**src/rtl/cordic_vectoring_fixed.sv**
```systemverilog
// Iterative CORDIC in vectoring mode: drives (x, y) onto the +x axis, returning
// the gain-compensated magnitude and atan2(y, x), one micro-rotation per clock.
module cordic_vectoring_fixed #(
    parameter int N              = 15,
    parameter int wordLength     = 16,
    parameter int fractionLength = 12
) (
    input  logic                         clk,
    input  logic                         rst,
    input  logic                         valid,
    input  logic signed [wordLength-1:0] x_in,
    input  logic signed [wordLength-1:0] y_in,
    output logic signed [wordLength-1:0] x_out,
    output logic signed [wordLength-1:0] theta_out,
    output logic                         done,
    output logic                         busy
);

    localparam int W        = wordLength;
    localparam int XW       = 2 * W;
    localparam int ZW       = W + 2;
    localparam int PW       = 3 * W;
    localparam int HALF     = W / 2;
    localparam int FRAC_INT = fractionLength + HALF;
    localparam int IW       = (N > 1) ? $clog2(N) : 1;

    // Constants held with 28 fraction bits, rounded once to the I/O format.
    localparam longint PI_Q28 = 64'sd843314857;
    localparam longint K_Q28  = 64'sd163008209;

    function automatic longint requant(input longint v_q28);
        int sh;
        sh = 28 - fractionLength;
        if (sh > 0)
            return (v_q28 + (longint'(1) <<< (sh - 1))) >>> sh;
        return v_q28 <<< (-sh);
    endfunction

    // round(atan(2^-i) * 2^12); entries beyond i = 12 round to zero.
    function automatic longint atan_q12(input int idx);
        case (idx)
            0:       return 3217;
            1:       return 1899;
            2:       return 1003;
            3:       return 509;
            4:       return 256;
            5:       return 128;
            6:       return 64;
            7:       return 32;
            8:       return 16;
            9:       return 8;
            10:      return 4;
            11:      return 2;
            12:      return 1;
            default: return 0;
        endcase
    endfunction

    localparam logic signed [ZW-1:0] PI_Z       = ZW'(requant(PI_Q28));
    localparam logic signed [ZW-1:0] TWO_PI_Z   = ZW'(2 * requant(PI_Q28));
    localparam logic signed [PW-1:0] K_P        = PW'(requant(K_Q28));
    localparam logic signed [PW-1:0] MAG_MAX    = PW'((longint'(1) <<< (W - 1)) - 1);
    localparam logic signed [PW-1:0] ROUND_HALF = PW'(longint'(1) <<< (FRAC_INT - 1));

    typedef enum logic [2:0] {
        IDLE,
        PRE,
        ITER,
        SCALE,
        DONE
    } state_t;

    state_t state_reg, state_next;

    logic signed [XW-1:0] x, y;
    logic signed [ZW-1:0] z;
    logic [IW-1:0]        iter_reg;

    logic signed [ZW-1:0] atan_rom [N];
    logic signed [XW-1:0] x_shift, y_shift;
    logic signed [ZW-1:0] atan_cur;
    logic signed [PW-1:0] mag_prod, mag_round;
    logic signed [W-1:0]  mag_next, theta_next;

    genvar gi;
    generate
        for (gi = 0; gi < N; gi++) begin : g_atan
            assign atan_rom[gi] = ZW'(requant(atan_q12(gi) <<< 16));
        end
    endgenerate

    always_ff @(posedge clk) begin
        if (rst)
            state_reg <= IDLE;
        else
            state_reg <= state_next;
    end

    always_comb begin
        state_next = state_reg;
        done       = 1'b0;
        busy       = 1'b0;
        case (state_reg)
            IDLE:  if (valid) state_next = PRE;
            PRE: begin
                busy       = 1'b1;
                state_next = ITER;
            end
            ITER: begin
                busy = 1'b1;
                if (iter_reg == IW'(N - 1))
                    state_next = SCALE;
            end
            SCALE: begin
                busy       = 1'b1;
                state_next = DONE;
            end
            DONE: begin
                done       = 1'b1;
                state_next = valid ? PRE : IDLE;
            end
            default: state_next = IDLE;
        endcase
    end

    always_comb begin
        x_shift   = x >>> iter_reg;
        y_shift   = y >>> iter_reg;
        atan_cur  = atan_rom[iter_reg];
        mag_prod  = PW'(x) * K_P;
        mag_round = (mag_prod + ROUND_HALF) >>> FRAC_INT;

        if (mag_round > MAG_MAX)
            mag_next = W'(MAG_MAX);
        else if (mag_round[PW-1])
            mag_next = '0;
        else
            mag_next = W'(mag_round);

        // A zero vector never rotates, so z would hold the sum of every ATAN entry.
        if (x == '0 && y == '0)
            theta_next = '0;
        else if (z > PI_Z)
            theta_next = W'(z - TWO_PI_Z);
        else if (z < -PI_Z)
            theta_next = W'(z + TWO_PI_Z);
        else
            theta_next = W'(z);
    end

    always_ff @(posedge clk) begin
        if (rst) begin
            x         <= '0;
            y         <= '0;
            z         <= '0;
            iter_reg  <= '0;
            x_out     <= '0;
            theta_out <= '0;
        end else begin
            case (state_reg)
                IDLE, DONE: begin
                    if (valid) begin
                        x <= XW'(x_in) <<< HALF;
                        y <= XW'(y_in) <<< HALF;
                        z <= '0;
                    end
                end
                PRE: begin
                    // Fold left-half-plane vectors by pi so the iterations only
                    // have to cover (-pi/2, pi/2).
                    if (x[XW-1]) begin
                        x <= -x;
                        y <= -y;
                        z <= y[XW-1] ? -PI_Z : PI_Z;
                    end
                    iter_reg <= '0;
                end
                ITER: begin
                    if (!y[XW-1]) begin
                        x <= x + y_shift;
                        y <= y - x_shift;
                        z <= z + atan_cur;
                    end else begin
                        x <= x - y_shift;
                        y <= y + x_shift;
                        z <= z - atan_cur;
                    end
                    iter_reg <= iter_reg + IW'(1);
                end
                SCALE: begin
                    x_out     <= mag_next;
                    theta_out <= theta_next;
                end
                default: ;
            endcase
        end
    end

endmodule

```
**config.mk**
```make
export PLATFORM = ihp-sg13g2
export DESIGN_NAME = cordic_vectoring_fixed
export DESIGN_NICKNAME = d
export VERILOG_FILES = /design/src/rtl/cordic_vectoring_fixed.sv
export SDC_FILE = /design/constraint.sdc
export NUM_CORES = 1
export LEC_CHECK = 0
export ABC_CLOCK_PERIOD_IN_PS = 12550
export BUFFER_PORTS_ARGS = -buffer_cell sg13g2_buf_2
export CORE_MARGIN = 24
export CORE_UTILIZATION = 35
export DETAILED_ROUTE_END_ITERATION = 8
export HOLD_SLACK_MARGIN = 0.03
export SETUP_SLACK_MARGIN = 0.5
export SYNTH_ARGS = -nofsm -noshare
export SYNTH_HDL_FRONTEND = slang
export SYNTH_SLANG_ARGS = --single-unit
```
**constraint.sdc**
```tcl
create_clock -name clk -period 12.55 [get_ports clk]
set_clock_uncertainty 0.1 [all_clocks]
set_input_delay 0.6275 -clock clk [delete_from_list [all_inputs] [get_ports clk]]
set_output_delay 0.6275 -clock clk [all_outputs]
set_load 0.01 [all_outputs]
```
==> flow_metrics.py, run 1 <==
metrics = {
    "status": {
        "status": "complete, but fails checks",
        "violations": "max-fanout violations",
    },
    "sta": {
        "finalCritPeriodShare": 0.496,
        "finalWorstPathRequiredPeriod_ns": 6.23,
        "rsz0062_at_grt": "no",
        "holdWs_ns": 0.176,
        "achievable-frequency_mhz": 161,
        "relSlewSlack": 0.724,
        "finalSetupViolCount": 0,
        "tns_ns": 0,
        "hold_viol": 0,
        "finalMaxSlewViolations": 0,
        "worstMarginPinSlew_ns": 0.691,
        "drv_fanout": 1,
    },
    "route": {
        "drtIter0Drc": 2215,
        "dr.pass1.iters": 5,
        "wl_per_cell_um": 27.6,
        "via_per_inst": 6.74,
        "drt-metal2-wl_um": 63300,
        "ant_nets": 0,
        "metal4_length_um": 6380,
        "post-route-drc-count": 0,
        "dr_wl_metal3_um": 58300,
        "wl_um": 128000,
        "vias": 31300,
    },
    "run": {
        "drv_cap": 0,
    },
    "pwr": {
        "power_density_nw_per_um2": 82.1,
        "power_leakage_nw": 6200,
        "power_frac_comb": 0.690,
        "ir_worst_vdd_v": 0.00517,
        "clock_power_share": 0.175,
        "internal_power_mw": 2.38,
        "swShare": 0.462,
        "p_switching_mw": 2.05,
        "p_seq_frac": 0.134,
    },
    "place": {
        "io_buffers": 67,
        "gp_congestion": 0.511,
        "dp_hpwl_um": 106000,
    },
    "critical_path": {
        "crit_buf_inv": 5,
        "cp_max_fo": 8,
        "end_kind": "flop",
        "r2r_start": "x[10]$_SDFFE_PP0P_",
        "slowest_delay_ns": 0.44,
        "ff2ff_path_depth": 32,
        "worstPathArrival_ns": 6.30,
        "crit_family": "compound AO/OA/AOI/OAI gates",
        "cp_common_cell": "o21ai_1",
        "required_ns": 12.63,
        "r2r_setup_slack_ns": 6.32,
        "critical_path_class": "flop to flop",
        "worstReg2RegEnd": "x_out[6]$_SDFFE_PP0P_",
        "worst_setup_path_start_kind": "flop",
        "cpMaxStageDelayCell": "nand4_1",
    },
    "clocking": {
        "clk_pin_slew_ns": 0.02,
        "post-cts-setup-buffers": 0,
        "clk_latency_ns": 0.31,
        "cts_root_buffer": "buf_16",
        "clock_sinks": 120,
        "cts_resized": 0,
        "htree_levels": 5,
        "clk_path_buf_depth": 3,
        "cts_made_buffers": 49,
        "cts-hold-fix-buffers": 0,
        "cts_tree": "done",
    },
    "global_route": {
        "grt_max_degree": 17,
        "grt_pass1_wl_um": 199000,
        "grt_remaining_overflow": 0,
        "antenna_found_initial": 0,
        "grt_pass1_vias": 29800,
        "grt_usage": 0.0846,
    },
    "hold_path": {
        "hold_end": "x_out[3]$_SDFFE_PP0P_",
        "hold_start": "x_out[3]$_SDFFE_PP0P_",
        "hold_class": "flop to flop",
        "hold_depth": 2,
    },
    "floorplanning": {
        "start_util": 0.354,
        "core_um2": 150000,
        "ios": 69,
        "die_area_um2": 191000,
        "num_rows": 102,
        "tapCellCount": 0,
        "die_height_um": 438,
        "die_w_um": 438,
    },
    "logic_synthesis": {
        "ys_warn_count": 1,
        "ys_ff_latch": 120,
        "synth_common_cells": "nor2_1 (501), o21ai_1 (483), xnor2_1 (474)",
        "synth_area_leader_cell": "xnor2_1",
        "dominantRegCellSynth": "dfrbpq_1",
        "yosysMostFrequentCell": "nor2_1",
        "syn_area_um2": 53100,
        "syn_area_per_cell_um2": 11.5,
        "seq_area_frac_synth": 0.111,
        "synth_cells": 4608,
        "synth_top_area_share": 0.130,
        "yosys.cell_types.count": 42,
        "ys_top_cells_by_area": "xnor2_1 (13%), dfrbpq_1 (11%), o21ai_1 (8.3%), nor2_1 (6.8%), a21oi_1 (6.3%)",
    },
    "layout": {
        "largestRegisters": "x: 32 flops, y: 32 flops, z: 18 flops",
        "n_antenna_cell": 0,
        "syn_to_final_growth_pct": 1.54,
        "regArea_um2": 5880,
        "final_nets": 4682,
        "multi_input_area_um2": 40500,
        "drive_gt1_frac": 0.0316,
        "nFillCells": 10100,
        "fin_util": 0.359,
    },
}
-- power by group through the flow --
stage               Sequential (mW)  Combinational, mW  Clock [mW]
floorplan                     0.572               2.63           0
global placement              0.598               2.97           0
detailed placement            0.599               3.02           0
CTS                           0.596               3.03       0.779
global route                  0.600               3.38       0.798
finish                        0.596               3.06       0.775
-- worst min-delay path: cells and delay by family (launching register included) --
family           cells  cell delay [ns]
AND/OR/NAND/NOR      2             0.07
flip-flops           1             0.17
-- how the worst max path moves through the flow --
stage	startpoint	endpoint	slack (ns)	cells after the start
finish	x[10]$_SDFFE_PP0P_	x_out[6]$_SDFFE_PP0P_	6.32	32
global route	x[10]$_SDFFE_PP0P_	x_out[6]$_SDFFE_PP0P_	5.75	32
CTS	x[10]$_SDFFE_PP0P_	x_out[6]$_SDFFE_PP0P_	6.42	32
detailed placement	x[10]$_SDFFE_PP0P_	x_out[6]$_SDFFE_PP0P_	6.39	32
global placement	x[10]$_SDFFE_PP0P_	x_out[6]$_SDFFE_PP0P_	6.60	32
floorplan	x[9]$_SDFFE_PP0P_	x_out[11]$_SDFFE_PP0P_	8.21	37
-- cells in the final DEF, fill, tap and decap left out, drive strengths merged, types with 54 or more instances in the layout --
cell	synthesis	routed
buf	601	519
nor2	510	510
o21ai	483	483
xnor2	474	474
nand2	453	453
a21oi	376	376
inv	157	165
a221oi	143	143
mux2	128	128
nor3	126	126
a22oi	122	122
dfrbpq	120	120
tiehi	1	120
xor2	117	117
nand3	112	112
nand2b	112	112
a21o	108	108
and2	99	99
nor2b	77	77
mux4	69	69
or2	54	54
-- kinds of logic (layout without fill, tap and decap cells) --
logic type | Yosys count | after routing | share of synthesized area
simple gates | 1708 | 1708 | 0.271
compound gates | 1232 | 1232 | 0.237
buf+inv | 758 | 684 | 0.126
xor+xnor | 591 | 591 | 0.162
mux | 197 | 197 | 0.0933
flops | 120 | 120 | 0.111
other cells | 2 | 121 | 0.000273
-- metal layers --
layer,track usage,vias up,share of wire
Metal1,-,15800,-
Metal2,0.203,14500,0.49
Metal3,0.139,1045,0.45
Metal4,0.00185,24,0.050
Metal5,0.000531,-,0.0025
-- final cells by class --
class	count	share of cell area
Multi-Input combinational cell	3728	0.751
Tie cell	121	0.0163
Clock buffer	49	0.0412
Timing Repair Buffer	470	0.0655
Clock inverter	8	0.000808
Sequential cell	120	0.109
Inverter	157	0.0159
-- through the flow --
step                      instance area [um^2]  worst slack (ns)  power, mW  instances
after floorplan                          54000              8.21       3.21       4727
after global placement                   51700              6.60       3.57       4596
after detailed placement                 51700              6.39       3.62       4596
after CTS                                53900              6.42       4.40       4653
after global routing                     53900              5.75       4.78       4653
final                                    53900              6.32       4.43       4653
Power figures use the tool's default switching activity.
==> inputs of run 2 (changes only) <==
--- a/config.mk
+++ b/config.mk
@@ -5,7 +5,7 @@
 export SDC_FILE = /design/constraint.sdc
 export NUM_CORES = 1
 export LEC_CHECK = 0
-export ABC_CLOCK_PERIOD_IN_PS = 12550
+export ABC_CLOCK_PERIOD_IN_PS = 5740
 export BUFFER_PORTS_ARGS = -buffer_cell sg13g2_buf_2
 export CORE_MARGIN = 24
 export CORE_UTILIZATION = 35
==> constraint.sdc (replaced) <==
create_clock -name clk -period 5.74 [get_ports clk]
set_clock_uncertainty 0.1 [all_clocks]
set_input_delay 0.287 -clock clk [delete_from_list [all_inputs] [get_ports clk]]
set_output_delay 0.287 -clock clk [all_outputs]
set_load 0.01 [all_outputs]
==> run 2 against run 1 <==
Against the previous run: the flow still finishes with violations (max-fanout violations); count of clock-buffer cells in the layout is the same; non-clock buffer count up 252; critical path depth up 11; via count increased by 4.5%; combinational power is 140% higher; final area rose by 4.5%; first-iteration DRC count fell by 1.0%; cell count is 5.4% higher; flip-flop and latch count unchanged; setup slack lost 5.7 ns; wire length rose by 3.2%; largest cell class unchanged; largest power group unchanged.
==> flow_metrics.py, run 2 (same netlist as run 1, synthesis figures left out) <==
metrics = {
    "run": {
        "drv_cap": 0,
    },
    "pwr": {
        "power_leakage_nw": 6080,
        "power_density_nw_per_um2": 182,
        "power_mw": 10.3,
        "ir_worst_vdd_v": 0.0217,
    },
    "place": {
        "dp_hpwl_um": 107000,
        "dp_slack_ns": 0.108,
        "place_area_um2": 51900,
        "gp_congestion": 0.498,
        "io_buffers": 67,
    },
    "clocking": {
        "clk_latency_ns": 0.31,
        "clk_path_buf_depth": 3,
        "cts-hold-fix-buffers": 0,
        "clk_pin_slew_ns": 0.02,
        "htree_levels": 5,
        "cts_root_buffer": "buf_16",
        "cts_tree": "done",
        "clock_sinks": 120,
        "cts_made_buffers": 49,
    },
    "sta": {
        "finalMaxSlewViolations": 0,
        "setup_slack_ns": 0.665,
        "finalWorstPathRequiredPeriod_ns": 5.07,
        "worstMarginPinSlew_ns": 0.518,
        "achievable-frequency_mhz": 197,
        "holdWs_ns": 0.108,
        "finalSetupViolCount": 0,
        "relSlewSlack": 0.793,
        "drv_fanout": 1,
        "finalCritPeriodShare": 0.884,
        "hold_viol": 0,
        "rsz0062_at_grt": "no",
        "tns_ns": 0,
    },
    "route": {
        "drtIter0Drc": 2192,
        "wl_um": 132000,
        "dr_wl_metal3_um": 59900,
        "metal4_length_um": 8120,
        "via_per_inst": 6.68,
        "drt-metal2-wl_um": 64300,
        "wl_per_cell_um": 27.0,
        "dr.pass1.iters": 5,
        "vias": 32800,
        "post-route-drc-count": 0,
        "ant_nets": 0,
    },
    "critical_path": {
        "startpoint": "x[15]$_SDFFE_PP0P_",
        "required_ns": 5.83,
        "cp_max_fo": 8,
        "r2r_start": "x[15]$_SDFFE_PP0P_",
        "worstPathArrival_ns": 5.17,
        "end_kind": "flop",
        "cp_common_cell": "buf_1",
        "crit_family": "buffers and inverters",
        "worst_setup_path_start_kind": "flop",
        "cpMaxStageDelayCell": "xnor2_1",
        "crit_buf_inv": 23,
        "worst-path-stages": 43,
        "slowest_delay_ns": 0.32,
        "r2r_setup_slack_ns": 0.67,
        "worstReg2RegEnd": "x_out[0]$_SDFFE_PP0P_",
        "critical_path_class": "flop to flop",
        "crit_end": "x_out[0]$_SDFFE_PP0P_",
        "ff2ff_path_depth": 43,
    },
    "layout": {
        "largestRegisters": "x: 32 flops, y: 32 flops, z: 18 flops",
        "drive_gt1_frac": 0.0608,
        "syn_to_final_growth_pct": 6.08,
        "final_nets": 4934,
        "final_common_cell": "buf_1",
        "final_area_um2": 56300,
        "n_antenna_cell": 0,
        "final_cell_mix": "buf_1 (553), nor2_1 (495), o21ai_1 (483), xnor2_1 (474), nand2_1 (446)",
    },
    "global_route": {
        "antenna_found_initial": 0,
        "grt_max_degree": 17,
        "grt_pass1_wl_um": 201000,
        "grt_usage": 0.0856,
        "grt_pass1_vias": 30300,
        "grt_remaining_overflow": 0,
    },
    "status": {
        "status": "complete, but fails checks",
        "violations": "max-fanout violations",
    },
    "floorplanning": {
        "die_height_um": 438,
        "die_area_um2": 191000,
        "tapCellCount": 0,
        "core_um2": 150000,
        "start_util": 0.354,
        "die_w_um": 438,
        "ios": 69,
        "num_rows": 102,
    },
    "hold_path": {
        "hold_class": "input port to flop",
    },
}
-- run 2: cell count changes in the layout (fill, tap and decap cells not counted), moves of 7 or more --
cell / before / now
dfrbpq_1: 120 / 113
a21oi_1: 370 / 363
buf_4: 0 / 22
nor2b_2: 4 / 12
a21oi_2: 6 / 13
buf_2: 67 / 143
nor2b_1: 73 / 65
buf_1: 403 / 553
dfrbpq_2: 0 / 7
-- run 2: worst min path at each step --
stage | startpoint | cells after the start | to
after CTS | rst | 2 | x_out[11]$_SDFFE_PP0P_
final | rst | 2 | x_out[11]$_SDFFE_PP0P_
after global placement | theta_out[3]$_SDFFE_PP0P_ | 2 | theta_out[3]$_SDFFE_PP0P_
after global routing | rst | 2 | x_out[11]$_SDFFE_PP0P_
after floorplan | z[17]$_SDFFE_PP0P_ | 2 | z[17]$_SDFFE_PP0P_
after detailed placement | x_out[2]$_SDFFE_PP0P_ | 2 | x_out[2]$_SDFFE_PP0P_
-- run 2: power by group --
part	switching [mW]	total, mW	internal [mW]
clock network	0.443	1.69	1.24
logic	4.20	7.26	3.06
registers	0.0745	1.31	1.23
-- run 2: area by class of cell --
| cell class | count | area [um^2] |
|---|---|---|
| clock inverters | 8 | 43.5 |
| fillers | 9940 | 93800 |
| inverters | 157 | 862 |
| clock buffers | 49 | 2220 |
| repair buffers | 722 | 5720 |
| flip-flops and latches | 120 | 5890 |
| multi-input cells | 3728 | 40700 |
| tie cells | 121 | 878 |
-- run 2: through the flow --
step / utilization / instances
finish: 0.375 / 4905
global route: 0.375 / 4905
CTS: 0.363 / 4719
detailed placement: 0.346 / 4624
global placement: 0.346 / 4624
floorplan: - / 4727
-- run 2: worst reg2reg max path, delay by kind of cell (launching register included) --
kind,cells,stage delay [ns]
DFF,1,0.26
AOI/OAI and AO/OA,7,0.76
and+or+nand+nor,5,0.68
xor gates and xnor gates,8,1.41
buffers and inverters,23,1.77
-- run 2: what timing repair did --
action / CTS / global route
hold endpoints to repair: 0 / 0
setup endpoints to repair: 21 / 38
pin swaps: 10 / 98
gates resized for setup: 9 / 104
setup buffers: 38 / 186
-- run 2: per-layer routing --
layer | vias up | track usage | part of all wire
Metal5 | - | 0 | 0.00071
Metal1 | 16300 | - | -
Metal4 | 22 | 0.00352 | 0.061
Metal3 | 1338 | 0.143 | 0.45
Metal2 | 15100 | 0.201 | 0.49
==> inputs of run 3 (changes only) <==
--- a/config.mk
+++ b/config.mk
@@ -7,7 +7,7 @@
 export LEC_CHECK = 0
 export ABC_CLOCK_PERIOD_IN_PS = 5740
 export BUFFER_PORTS_ARGS = -buffer_cell sg13g2_buf_2
-export CORE_MARGIN = 24
+export CORE_MARGIN = 20
 export CORE_UTILIZATION = 35
 export DETAILED_ROUTE_END_ITERATION = 8
 export HOLD_SLACK_MARGIN = 0.03
==> run 3 against run 2 <==
Against the previous run: critical endpoint is now x[23]$_SDFFE_PP0P_; die area decreased by 3.6%; setup slack gained 0.023 ns; via count down 1.8%; register-to-register slack better by 0.02 ns; the flow still finishes with violations (max-fanout violations); critical path depth shrank 2; sequential share of layout area barely moved; power decreased by 3.1%; combinational power is 4.4% lower.
==> flow_metrics.py, run 3 (same netlist as run 1, synthesis figures left out) <==
metrics = {
    "route": {
        "metal4_length_um": 6870,
        "via_per_inst": 6.61,
        "dr_wl_metal3_um": 58700,
        "drtIter0Drc": 2179,
        "drt-metal2-wl_um": 64500,
        "ant_nets": 0,
        "vias": 32200,
        "dr.pass1.iters": 5,
        "wl_per_cell_um": 26.7,
        "wl_um": 130000,
        "post-route-drc-count": 0,
        "dr.max_layer_used": "Metal5",
    },
    "sta": {
        "hold_viol": 0,
        "finalWorstPathRequiredPeriod_ns": 5.05,
        "drv_fanout": 1,
        "worstMarginPinSlew_ns": 0.567,
        "achievable-frequency_mhz": 198,
        "relSlewSlack": 0.774,
        "holdWs_ns": 0.0951,
        "rsz0062_at_grt": "yes",
        "finalMaxSlewViolations": 0,
        "finalSetupViolCount": 0,
        "tns_ns": 0,
        "finalCritPeriodShare": 0.880,
    },
    "floorplanning": {
        "start_util": 0.354,
        "core_um2": 150000,
        "die_height_um": 430,
        "ios": 69,
        "tapCellCount": 0,
        "num_rows": 102,
        "die_area_um2": 184000,
        "die_w_um": 430,
    },
    "pwr": {
        "p_seq_frac": 0.131,
        "power_leakage_nw": 6090,
        "power_frac_comb": 0.698,
        "clock_power_share": 0.170,
        "internal_power_mw": 5.39,
        "ir_worst_vdd_v": 0.00678,
        "p_switching_mw": 4.55,
        "swShare": 0.457,
        "power_density_nw_per_um2": 177,
    },
    "critical_path": {
        "critical_path_class": "flop to flop",
        "r2r_start": "iter_reg[1]$_SDFFE_PP0P_",
        "slowest_delay_ns": 0.27,
        "ff2ff_path_depth": 41,
        "r2r_setup_slack_ns": 0.69,
        "required_ns": 5.82,
        "cp_common_cell": "buf_1",
        "worstReg2RegEnd": "x[23]$_SDFFE_PP0P_",
        "cp_max_fo": 8,
        "cpMaxStageDelayCell": "mux4_1",
        "worstPathArrival_ns": 5.13,
        "worst_setup_path_start_kind": "flop",
        "end_kind": "flop",
    },
    "clocking": {
        "clk_pin_slew_ns": 0.02,
        "cts_tree": "done",
        "cts_made_buffers": 49,
        "htree_levels": 5,
        "cts_root_buffer": "buf_16",
        "clk_path_buf_depth": 3,
        "clk_latency_ns": 0.31,
        "clock_sinks": 120,
    },
    "place": {
        "dp_hpwl_um": 106000,
        "place_area_um2": 52000,
        "io_buffers": 67,
        "gp_congestion": 0.521,
    },
    "layout": {
        "final_common_cell": "buf_1",
        "nFillCells": 9988,
        "final_area_um2": 56100,
        "syn_to_final_growth_pct": 5.70,
        "largestRegisters": "x: 32 flops, y: 32 flops, z: 18 flops",
        "n_antenna_cell": 0,
        "final_nets": 4901,
        "drive_gt1_frac": 0.0603,
        "final_cell_mix": "buf_1 (523), nor2_1 (497), o21ai_1 (483), xnor2_1 (474), nand2_1 (449)",
    },
    "hold_path": {
        "hold_class": "input port to flop",
        "hold_end": "x_out[9]$_SDFFE_PP0P_",
        "hold_depth": 2,
        "hold_start": "rst",
    },
    "status": {
        "status": "complete, but fails checks",
        "violations": "max-fanout violations",
    },
    "global_route": {
        "antenna_found_initial": 0,
        "grt_pass1_wl_um": 200000,
        "grt_remaining_overflow": 0,
        "grt_usage": 0.0883,
        "grt_pass1_vias": 30400,
        "grt_max_degree": 17,
    },
    "run": {
        "drv_cap": 0,
    },
}
==> run 3: changes by cell type in the layout (fill, tap and decap cells not counted), moves of 3 or more <==
cell / delta
buf_4: -6
nor3_1: -3
buf_8: +5
nand2_1: +3
buf_1: -30
nor3_2: +3
nand2_2: -3
==> run 3: routing by layer <==
layer   vias up  track usage
Metal1    16200            -
Metal2    14800        0.212
Metal3     1113        0.146
Metal4       23      0.00124
Metal5        -            0
==> run 3: cell type report <==
type / instances / area, um^2 / area share
clock buffer: 49 / 2220 / 0.0396
timing repair buffer: 689 / 5520 / 0.0983
clock inverter: 8 / 43.5 / 0.000776
sequential: 120 / 5890 / 0.105
multi-input combinational: 3728 / 40700 / 0.725
inverter: 157 / 858 / 0.0153
tie: 121 / 878 / 0.0156
==> run 3: timing repair <==
item,in CTS,in global routing
endpoints found under the setup margin,21,37
hold endpoints to repair,0,0
hold buffers,0,0
pin swaps,12,99
gates resized for setup,4,112
setup buffers,27,154
==> run 3: how the worst max path moves through the flow <==
stage,start,end,slack [ns],cells after the start
after detailed placement,iter_reg[1]$_SDFFE_PP0P_,y[31]$_SDFFE_PP0P_,0.25,29
after CTS,iter_reg[1]$_SDFFE_PP0P_,y[31]$_SDFFE_PP0P_,0.49,30
final,iter_reg[1]$_SDFFE_PP0P_,x[23]$_SDFFE_PP0P_,0.69,41
after floorplan,x[9]$_SDFFE_PP0P_,x_out[11]$_SDFFE_PP0P_,1.40,37
after global routing,iter_reg[1]$_SDFFE_PP0P_,x[23]$_SDFFE_PP0P_,0.37,41
after global placement,x[5]$_SDFFE_PP0P_,x_out[6]$_SDFFE_PP0P_,0.29,32
==> run 3: metrics by stage <==
| stage | utilization | total power [mW] | instances | setup slack [ns] |
|---|---|---|---|---|
| 5_1_grt | 0.374 | 10.8 | 4872 | 0.374 |
| 2_1_floorplan | - | 7.01 | 4727 | 1.40 |
| 3_5_place_dp | 0.346 | 7.91 | 4634 | 0.253 |
| 4_1_cts | 0.363 | 9.67 | 4718 | 0.489 |
| 3_3_place_gp | 0.346 | 7.82 | 4634 | 0.288 |
| 6_report | 0.374 | 9.94 | 4872 | 0.689 |
==> run 3: power by group through the flow <==
stage | registers [mW] | clock network, mW | logic (mW)
after floorplan | 1.25 | 0 | 5.76
after global placement | 1.31 | 0 | 6.51
after detailed placement | 1.31 | 0 | 6.60
after CTS | 1.30 | 1.70 | 6.66
after global routing | 1.32 | 1.75 | 7.71
final | 1.31 | 1.69 | 6.94
==> run 3: critical path, delay by kind of cell (launching register included) <==
family,cells,cell delay [ns]
xor+xnor,1,0.10
simple gates,9,1.27
compound gates,6,0.86
flops,1,0.22
buf+inv,23,1.94
mux,2,0.43
